--- config.mk ---
export PLATFORM = ihp-sg13g2
export DESIGN_NAME = serial_adder_flat
export DESIGN_NICKNAME = d
export VERILOG_FILES = /design/src/rtl/serial_adder_if.sv /design/src/rtl/serial_adder.sv /design/src/flat_wrapper.sv
export SDC_FILE = /design/constraint.sdc
export NUM_CORES = 1
export LEC_CHECK = 0
export ABC_CLOCK_PERIOD_IN_PS = 2800
export BUFFER_PORTS_ARGS = -buffer_cell sg13g2_buf_2
export CAP_MARGIN = 20
export CORE_MARGIN = 18
export CORE_UTILIZATION = 30
export CTS_BUF_LIST = sg13g2_buf_8
export CTS_CLUSTER_DIAMETER = 100
export DETAILED_ROUTE_END_ITERATION = 12
export PLACE_DENSITY_LB_ADDON = 0.08
export SLEW_MARGIN = 0
export SYNTH_ARGS = -nofsm -noshare
export SYNTH_HDL_FRONTEND = slang
export SYNTH_SLANG_ARGS = --single-unit
export TNS_END_PERCENT = 50
--- constraint.sdc ---
create_clock -name clk -period 2.8 [get_ports clk]
set_input_delay 0.56 -clock clk [delete_from_list [all_inputs] [get_ports clk]]
set_output_delay 0.56 -clock clk [all_outputs]
set_load 0.02 [all_outputs]
--- src/rtl/serial_adder_if.sv ---
// Operand/result bundle for serial_adder; the ovf wire exists only when SERIAL_ADDER_OVF_EN is defined.
interface serial_adder_if #(parameter int unsigned WIDTH = 8);
   logic             start;
   logic [WIDTH-1:0] a_in;
   logic [WIDTH-1:0] b_in;
   logic             busy;
   logic             done;
   logic [WIDTH-1:0] sum;
   logic             cout;
`ifdef SERIAL_ADDER_OVF_EN
   logic             ovf;

   modport master (output start, a_in, b_in, input busy, done, sum, cout, ovf);
   modport slave  (input start, a_in, b_in, output busy, done, sum, cout, ovf);
`else
   modport master (output start, a_in, b_in, input busy, done, sum, cout);
   modport slave  (input start, a_in, b_in, output busy, done, sum, cout);
`endif
endinterface

--- src/rtl/serial_adder.sv ---
// Bit-serial LSB-first adder: one bit per clock through two half adders and an OR.
// Define SERIAL_ADDER_OVF_EN to add the signed overflow flag (ovf).
module serial_adder #(
   parameter int unsigned WIDTH = 8
) (
   input  logic           clk,
   input  logic           rst,
   serial_adder_if.slave  bus
);
   localparam int unsigned CW = $clog2(WIDTH) + 1;

   typedef enum logic [1:0] {IDLE, SHIFT, DONE} state_t;

   state_t           state, state_nxt;
   logic [WIDTH-1:0] a_sr, b_sr, res_sr, sum_q;
   logic [CW-1:0]    cnt;
   logic             carry, cout_q, busy_q, done_q;
   logic             s1_c, c1_c, bit_c, carry_nxt_c, last_c;
`ifdef SERIAL_ADDER_OVF_EN
   logic             a_msb, b_msb, ovf_q;
`endif

   // One-bit add stage on the current LSBs
   always_comb begin
      s1_c        = a_sr[0] ^ b_sr[0];
      c1_c        = a_sr[0] & b_sr[0];
      bit_c       = s1_c ^ carry;
      carry_nxt_c = c1_c | (s1_c & carry);
      last_c      = (cnt == CW'(WIDTH - 1));
   end

   always_ff @(posedge clk) begin
      if (rst) state <= IDLE;
      else     state <= state_nxt;
   end

   always_comb begin
      state_nxt = state;
      case (state)
         IDLE:    if (bus.start) state_nxt = SHIFT;
         SHIFT:   if (last_c)    state_nxt = DONE;
         DONE:    state_nxt = IDLE;
         default: state_nxt = IDLE;
      endcase
   end

   // Datapath; sum/cout update only on the final bit so they hold between operations
   always_ff @(posedge clk) begin
      if (rst) begin
         a_sr   <= '0;
         b_sr   <= '0;
         res_sr <= '0;
         sum_q  <= '0;
         cnt    <= '0;
         carry  <= 1'b0;
         cout_q <= 1'b0;
         busy_q <= 1'b0;
         done_q <= 1'b0;
`ifdef SERIAL_ADDER_OVF_EN
         a_msb  <= 1'b0;
         b_msb  <= 1'b0;
         ovf_q  <= 1'b0;
`endif
      end else begin
         busy_q <= (state_nxt == SHIFT);
         done_q <= (state_nxt == DONE);
         case (state)
            IDLE: begin
               if (bus.start) begin
                  a_sr   <= bus.a_in;
                  b_sr   <= bus.b_in;
                  res_sr <= '0;
                  carry  <= 1'b0;
                  cnt    <= '0;
`ifdef SERIAL_ADDER_OVF_EN
                  a_msb  <= bus.a_in[WIDTH-1];
                  b_msb  <= bus.b_in[WIDTH-1];
`endif
               end
            end
            SHIFT: begin
               a_sr   <= a_sr >> 1;
               b_sr   <= b_sr >> 1;
               res_sr <= {bit_c, res_sr[WIDTH-1:1]};
               carry  <= carry_nxt_c;
               cnt    <= cnt + CW'(1);
               if (last_c) begin
                  sum_q  <= {bit_c, res_sr[WIDTH-1:1]};
                  cout_q <= carry_nxt_c;
`ifdef SERIAL_ADDER_OVF_EN
                  ovf_q  <= (a_msb == b_msb) && (bit_c != a_msb);
`endif
               end
            end
            default: ;
         endcase
      end
   end

   assign bus.busy = busy_q;
   assign bus.done = done_q;
   assign bus.sum  = sum_q;
   assign bus.cout = cout_q;
`ifdef SERIAL_ADDER_OVF_EN
   assign bus.ovf  = ovf_q;
`endif
endmodule

--- src/flat_wrapper.sv ---
// flat-port wrapper written by rule: the top's interface ports become plain ports
module serial_adder_flat 
#(
   parameter int unsigned WIDTH = 8
)
  (clk, rst, bus_start, bus_a_in, bus_b_in, bus_busy, bus_done, bus_sum, bus_cout);
  serial_adder_if #(.WIDTH(WIDTH)) bus_i ();
  input  logic clk;
  input  logic rst;
  input wire logic [$bits(bus_i.start)-1:0] bus_start;
  input wire logic [$bits(bus_i.a_in)-1:0] bus_a_in;
  input wire logic [$bits(bus_i.b_in)-1:0] bus_b_in;
  output wire logic [$bits(bus_i.busy)-1:0] bus_busy;
  output wire logic [$bits(bus_i.done)-1:0] bus_done;
  output wire logic [$bits(bus_i.sum)-1:0] bus_sum;
  output wire logic [$bits(bus_i.cout)-1:0] bus_cout;
  assign bus_i.start = bus_start;
  assign bus_i.a_in = bus_a_in;
  assign bus_i.b_in = bus_b_in;
  assign bus_busy = bus_i.busy;
  assign bus_done = bus_i.done;
  assign bus_sum = bus_i.sum;
  assign bus_cout = bus_i.cout;
  serial_adder #(.WIDTH(WIDTH)) u_core (.clk(clk), .rst(rst), .bus(bus_i));
endmodule
==> results of run 1 <==
==> layer usage <==
metal | part of all wire | GRT usage | up-vias
Metal5 | 0 | 0 | -
Metal3 | 0.43 | 0.06531 | 8
Metal4 | 0.0090 | 0.001404 | 0
Metal1 | - | - | 790
Metal2 | 0.56 | 0.1083 | 591
==> worst min path at each step <==
stage | to | slack (ns) | cells after the start
CTS | u_core.bus.sum[0] | 0.30 | 2
detailed placement | u_core.bus.sum[0] | 0.29 | 2
finish | u_core.bus.sum[0] | 0.29 | 2
global placement | u_core.bus.sum[4] | 0.29 | 2
global route | u_core.bus.sum[1] | 0.32 | 2
floorplan | u_core.bus.sum[0] | 0.27 | 2
==> stage by stage <==
stage          instance area [um^2]  total power (uW)  instances  hold slack (ns)    util
2_1_floorplan                  3612             852.0        227           0.2743       -
3_3_place_gp                   3852             874.4        258           0.2910  0.3590
3_5_place_dp                   3852             874.3        258           0.2908  0.3590
4_1_cts                        4070              1261        268           0.2990  0.3793
5_1_grt                        4070              1295        268           0.3188  0.3793
6_report                       4070              1249        268           0.2937  0.3793
==> report_power, final <==
part           total, uW  internal, uW  switching, uW
clock network        381           237            144
registers            790           780           9.35
logic               77.7          34.3           43.3
==> state kept, by name (all words and copies together), names as in the netlist <==
signal,flops
u_core.carry,1
u_core.cnt,4
u_core.b_sr,8
u_core.bus.cout,1
u_core.bus.done,1
u_core.bus.sum,8
u_core.state,1
u_core.res_sr,7
u_core.a_sr,8
==> cell type report <==
type | instances | area (um^2) | share of cell area
Tie cell | 39 | 283.0 | 0.06955
Clock inverter | 1 | 5.443 | 0.001337
Multi-Input combinational cell | 133 | 1272 | 0.3125
Timing Repair Buffer | 43 | 364.7 | 0.08961
Clock buffer | 9 | 212.3 | 0.05216
Inverter | 4 | 21.77 | 0.005350
Sequential cell | 39 | 1911 | 0.4695
==> logic make-up (layout without fill, tap and decap cells) <==
logic type / Yosys count / count (layout) / share of synthesized area
AO/OA/AOI/OAI: 30 / 30 / 0.08852
XOR/XNOR: 2 / 2 / 0.008701
other: 1 / 39 / 0.002175
AND/OR/NAND/NOR: 88 / 88 / 0.2132
flip-flops: 39 / 39 / 0.5727
buffers and inverters: 16 / 57 / 0.04405
multiplexers: 13 / 13 / 0.07070
==> critical path: stages <==
cell     delay, ns
buf_2         0.06
inv_1         0.05
a21o_1        0.19
buf_1         0.20
buf_1         0.22
a22oi_1       0.12
nor2_1        0.06
==> synth_stat cells, drive strengths merged <==
| library cell | count |
|---|---|
| nand3b | 1 |
| nand2 | 18 |
| nand3 | 1 |
| a22oi | 11 |
| xnor2 | 2 |
| nor2 | 44 |
| a21o | 1 |
| nand4 | 1 |
| nor3 | 19 |
| inv | 4 |
| buf | 12 |
| o21ai | 4 |
| tiehi | 1 |
| nand2b | 1 |
| dfrbpq | 39 |
| a21oi | 14 |
| mux2 | 13 |
| and2 | 1 |
| or3 | 1 |
| nor2b | 1 |
==> run summary, run 1 <==
The worst hold path class is reg -> reg. The final worst-path cycle share is 0.5039. Measured along the x axis, the die boundary spans 141.5 um. For this run, the number of Yosys warnings is 1. The static leakage is 0.4281 uW. The first global-routing pass estimated 8928 um of wire. The number of nets with antenna violations after detailed routing is 0. The first-iteration detailed-routing DRC count came out at 62. In the routed layout, each cell is associated on average with a via count of 5.183. The cell area after synthesis is 3337 um^2. The worst relative slew slack is 0.8735. At the placement stage, the worst setup path has a slack of 1.211 ns. The area enclosed by the die boundary is 20010 um^2. The layout filler cell count came out at 711. In the post-synthesis netlist, the biggest area contributors are dfrbpq_1, nor2_1, mux2_1, nor3_1, nand2_1. The flow inserted 0 tap cells. The setup fix buffers added after clock tree synthesis came out at 0.

The sum of negative setup slack is 0 ns. The number of vias in the routed layout is 1389. For this design the top-level I/O count stands at 30. The clock latency on the worst-skew pair is 0.17 ns.

The initialized floorplan defines 27 standard-cell rows. The endpoint of the worst register-to-register path is u_core.bus.sum[2]. The area fraction of the dominant cell type after synthesis came out at 0.5727.

The top cell types in the final layout, fill and taps aside, are nor2_1, dfrbpq_1, tiehi. The startpoint identified for the worst hold timing path is u_core.bus.sum[0]. The number of sinks handled by clock tree synthesis came out at 39. The tool flagged a number of max-cap violations equal to 0. The worst setup path is launched from a primary input.

The average footprint of a synthesized cell came out at 17.65 um^2. The number of buffers inserted for hold repair after clock tree synthesis is 0. The largest clock skew in the final design came out at 0.001413 ns. The initial antenna violation count is 0. Of all cell types, the one taking the most synthesized area is dfrbpq_1. Dividing total power by cell area gives a power density of 306.8 nW/um^2. The number of hold violations in the final report was 0. IR analysis of the VDD net gives a maximum drop of 2384 uV. The post-route worst setup slack came out at 1.389 ns. In this run the worst setup path begins at bus_start. In the final layout, the share of cells above drive strength 1 is 0.1530. The cell count after synthesis came out at 189. The die height is 141.5 um. Derived from the worst setup path, the maximum achievable clock frequency is 708.8 MHz.

The minimum clock period is 1.411 ns. Synthesis inferred 39 register bits. The actual transition at the worst max-transition pin is 0.3172 ns. The via count of the first global-routing pass came out at 1469. The placed wire-length estimate is 4264 um. After floorplanning, the core was sized to cover 10730 um^2. Setup violations remaining at the end of the flow were counted as 0.

The register-to-register setup slack came out at 1.53 ns. At the end of routability-driven placement, the weighted congestion stood at 0.4625. CTS placed an instance of buf_8 at the clock tree root. The area growth from synthesis to final layout is 21.97%. For this run the aggregate overflow at the end of global routing stands at 0.

The overall routed net length came out at 5761 um. The buffer depth of the longest clock path came out at 2. The worst setup path is of the in -> reg kind. The number of levels in the clock H-tree came out at 3. After detailed routing, the wire length on Metal2 is 3205 um.

TritonCTS built the clock tree. The Metal4 wire length came out at 52 um. The total CTS buffers came out at 9.

The number of max-fanout violations in the final report was 0. The number of port buffers came out at 29. The critical path ends at u_core.a_sr[7]. The count of pins over their slew limit was 0. Once the clock tree was built, the resizer swapped 0 gates to a different size. The clock input transition at the sequential cells of the worst setup and hold paths came out at 0.03 ns. STA classifies the critical path endpoint as a flip-flop. After detailed routing, the average wire length per cell comes to 21.50 um. For this run, the total global-route usage over all layers was measured as 0.04245. In this run, distinct cell masters in the synthesized netlist total 24.

Measured in cells, the most critical reg-to-reg path has a length of 6. STA puts the critical path data required time at 2.85 ns. The top fanout value on the critical path came out at 8. Setup repair after global routing left no endpoint under its margin.

The library cell used most frequently in the layout, excluding fill and tap cells, is nor2_1. The starting utilization of the core area is 0.3110. The final layout contains 288 nets. The worst register-to-register path begins at u_core.bus.done. The largest net degree at the start of global routing came out at 9. The routed wire length on Metal3 came out at 2503 um. The fraction of the yosys area taken by sequential cells is 0.5727. The residual DRC count is 0. The run finished with clean final reports. The number of antenna diodes came out at 0. The count of TritonRoute iterations in the first routing pass is 4. For the worst setup path, the data arrival time is 1.46 ns.
(Power assumes the default switching activity.)
==> run 2, diff against run 1 <==
Settings changed: ABC_AREA set to 1, ABC_CLOCK_PERIOD_IN_PS 2800 to 1280.
Clock period 2.8 ns to 1.28 ns, I/O delays scaled along.
==> run summary, run 2 <==
The number of synthesized register bits is 39 (unchanged). The die outline width is 140.8 um (-0.47%). The initial antenna violation count came out at 0 (unchanged). The leftover overflow at the end of global routing came out at 0 (unchanged). The top fanout value on the critical path is 8 (unchanged). By startpoint and endpoint, the worst setup path is classified as reg -> reg. The starting utilization of the core area is 0.3100 (-0.001059). The worst relative slew slack was 0.9268 (+0.05326). The actual transition at the worst max-transition pin is 0.1837 ns (-0.1335 ns). The register-to-register setup slack came to 0.30 ns (-1.23 ns).

The buffer depth of the longest clock path is 2 (unchanged). The critical path data required time came out at 1.33 ns (-1.52 ns). The highest-delay cell along the critical path is buf_1. The setup fix buffers added after clock tree synthesis is 0 (unchanged). The cell count of the worst hold path came out at 2 (unchanged). The cell sitting at the root of the clock tree is a buf_8. The max capacitance violation total came to 0 (unchanged).

The count of instances resized after the clock tree is built is 0 (unchanged). The average footprint of a synthesized cell was 16.81 um^2 (-4.8%). The overall routed net length is 5957 um (+3.4%). The number of max-fanout violations in the final report is 0 (unchanged). The clock latency on the worst-skew pair is 0.17 ns (about the same). In this run the worst hold path is classified as in -> reg. The number of vias in the routed layout is 1423 (+2.4%). Dividing the final minimum period by the clock period gives 0.7657. The most common cell after layout, fill and taps aside is nand2_1. The number of nets in the final layout was 301 (+4.5%). The worst hold path begins at rst. The total of endpoints with negative setup slack in the final report is 0 (unchanged). The area enclosed by the die boundary was 19820 um^2 (-0.93%). The cell area after synthesis is 3295 um^2 (-1.3%). The endpoint of the worst register-to-register path is u_core.b_sr[1].

The residual DRC count came out at 0 (unchanged). The multi-input gate area in the final layout came out at 1187 um^2 (-6.7%). The number of hold violations in the final report came out at 0 (unchanged).

For hold timing, the worst endpoint is u_core.bus.sum[0]. The number of sinks handled by clock tree synthesis is 39 (unchanged). The data arrival at the endpoint of the critical path was 1.03 ns (-0.43 ns). The routability congestion estimate was 0.4835 (+4.5%). The run finished with clean final reports. The largest clock skew in the final design is 0.001757 ns (+0.0003435 ns).

The via count of the first global-routing pass came out at 1578 (+7.4%). The number of buffers inserted for hold repair after clock tree synthesis is 0 (unchanged). The average vias per placed instance was 5.064 (-2.3%). The stage delay of the slowest cell on the critical path is 0.21 ns (about the same). The instance count of the mapped netlist was 196 (+3.7%). The distinct cell type count after synthesis is 23 (-4.2%). The area growth from synthesis to final layout came out at 23.35%. The total CTS buffers is 9 (unchanged).

The global-route wire length before repair came out at 9482 um (+6.2%). In the layout the commonest cells are nand2_1, dfrbpq_1, tiehi. The tap cell count came out at 0 (unchanged). The I/O pin count is 30 (unchanged).

The number of port buffers came to 29 (unchanged). The most used flip-flop cell after synthesis is dfrbpq_1. The nature of the critical path startpoint is a flip-flop. The sum of negative setup slack is 0 ns (unchanged). Setup repair after global routing left no endpoint under its margin. The average wire per standard cell is 21.20 um (-1.4%). The core outline area is 10630 um^2 (-0.91%). The cell with the most instances after synthesis is nand2_1.

The sequential cell area is 1911 um^2 (unchanged). The synthesis warning total came to 1 (unchanged). The cell seen most often among critical-path stages is nand2_2. The static leakage came out at 0.4203 uW (-1.8%). The count of TritonRoute iterations in the first routing pass came out at 4 (unchanged). The commonest cells after synthesis are nand2_1, dfrbpq_1, o21ai_1. The clock input transition at the sequential cells of the worst setup and hold paths came out at 0.03 ns (about the same). The layout filler cell count was 705 (-0.84%). The count of pins over their slew limit is 0 (unchanged). The standard-cell row count is 27 (unchanged). The minimum clock period came out at 0.9801 ns. The area fraction of the dominant cell type after synthesis came out at 0.5799 (+0.007227). The total power density per cell area came out at 666.6 nW/um^2 (+120%). The number of nets with antenna violations after detailed routing is 0 (unchanged). Walking the worst path, the cells encountered are inv_2, nand2_2, nand2_2, buf_1, o21ai_1, a21oi_1.

The fraction of the yosys area taken by sequential cells is 0.5799 (+0.007227). The worst hold-check slack was 0.2506 ns (-0.04309 ns). The worst register-to-register path begins at u_core.bus.done. The TritonCTS clock tree is built. The worst-case vdd ir drop was 3820 uV (+60%). Ranked by total cell area, the synthesized netlist is headed by dfrbpq_1, nand2_1, o21ai_1, a21oi_1, nand3_1. The total track usage is 0.04534 (+0.002883).

The number of levels in the clock H-tree is 3 (unchanged). Of all cell types, the one taking the most synthesized area is dfrbpq_1. The fraction of layout instances using a drive strength above 1 came out at 0.1886 (+0.03563). The highest clock rate is 1020 MHz. The die height came out at 140.8 um (-0.47%). The worst reg2reg path depth is 6 (unchanged). The largest net degree at the start of global routing came out at 9 (unchanged). The first-iteration detailed-routing DRC count came out at 47 (-24%). The placed wire-length estimate came out at 4498 um (+5.5%). The number of antenna diodes came out at 0 (unchanged). The type of element capturing the critical path is a flip-flop.
==> run 2: cell types whose count changed in the layout (fill, tap and decap cells not counted), sizes merged, moves of 11 or more <==
cell / previous run / this run
nand2: 18 / 46
nor2: 44 / 11
o21ai: 4 / 28
mux2: 13 / 0
a21oi: 14 / 25
nor3: 19 / 3
==> run 2: per-layer routing <==
| layer | wire length [um] | track usage | vias to the layer above |
|---|---|---|---|
| Metal5 | 0 | 0 | - |
| Metal4 | 23 | 0 | 0 |
| Metal3 | 2958 | 0.08002 | 3 |
| Metal2 | 2975 | 0.1038 | 591 |
| Metal1 | - | - | 829 |
==> run 2: report_power, final <==
group	switching, uW	internal [uW]
clock	323	518
sequential	17.2	1700
combinational	96.2	51.8
==> run 2: cells by family after synthesis <==
group,after synthesis,synth area share
and+or+nand+nor,76,0.1911
buffers and inverters,20,0.05782
DFF,39,0.5799
AOI/OAI and AO/OA,60,0.1690
other,1,0.002203
==> run 2: worst max-delay path: cells and delay by family, from the launching register on <==
family          cells  cell delay (ns)
simple gates        2             0.26
flops               1             0.19
buf+inv             2             0.25
compound gates      2             0.16
==> run 2: cell type report <==
type | count | share of cell area
clock buffers | 9 | 0.05223
clock inverters | 1 | 0.001339
inverters | 9 | 0.01518
multi-input cells | 136 | 0.2920
flip-flops and latches | 39 | 0.4701
tie cells | 39 | 0.06964
repair buffers | 48 | 0.09955
==> run 2: worst max-delay path by stage <==
stage	from	end	slack [ns]
after floorplan	u_core.bus.done	u_core.res_sr[7]	0.42
after global placement	bus_start	u_core.b_sr[3]	0.23
after detailed placement	bus_start	u_core.b_sr[1]	0.22
after CTS	u_core.bus.done	u_core.b_sr[1]	0.31
after global routing	u_core.state[0]	u_core.b_sr[0]	0.19
final	u_core.bus.done	u_core.b_sr[1]	0.30
==> run 2: through the flow <==
stage	setup slack (ns)	total power, uW	utilization	instances	instance area, um^2
after floorplan	0.4246	1834	-	234	3571
after global placement	0.2306	1884	0.3618	271	3847
after detailed placement	0.2227	1883	0.3618	271	3847
after CTS	0.3063	2737	0.3823	281	4064
after global routing	0.1922	2815	0.3823	281	4064
final	0.2999	2709	0.3823	281	4064
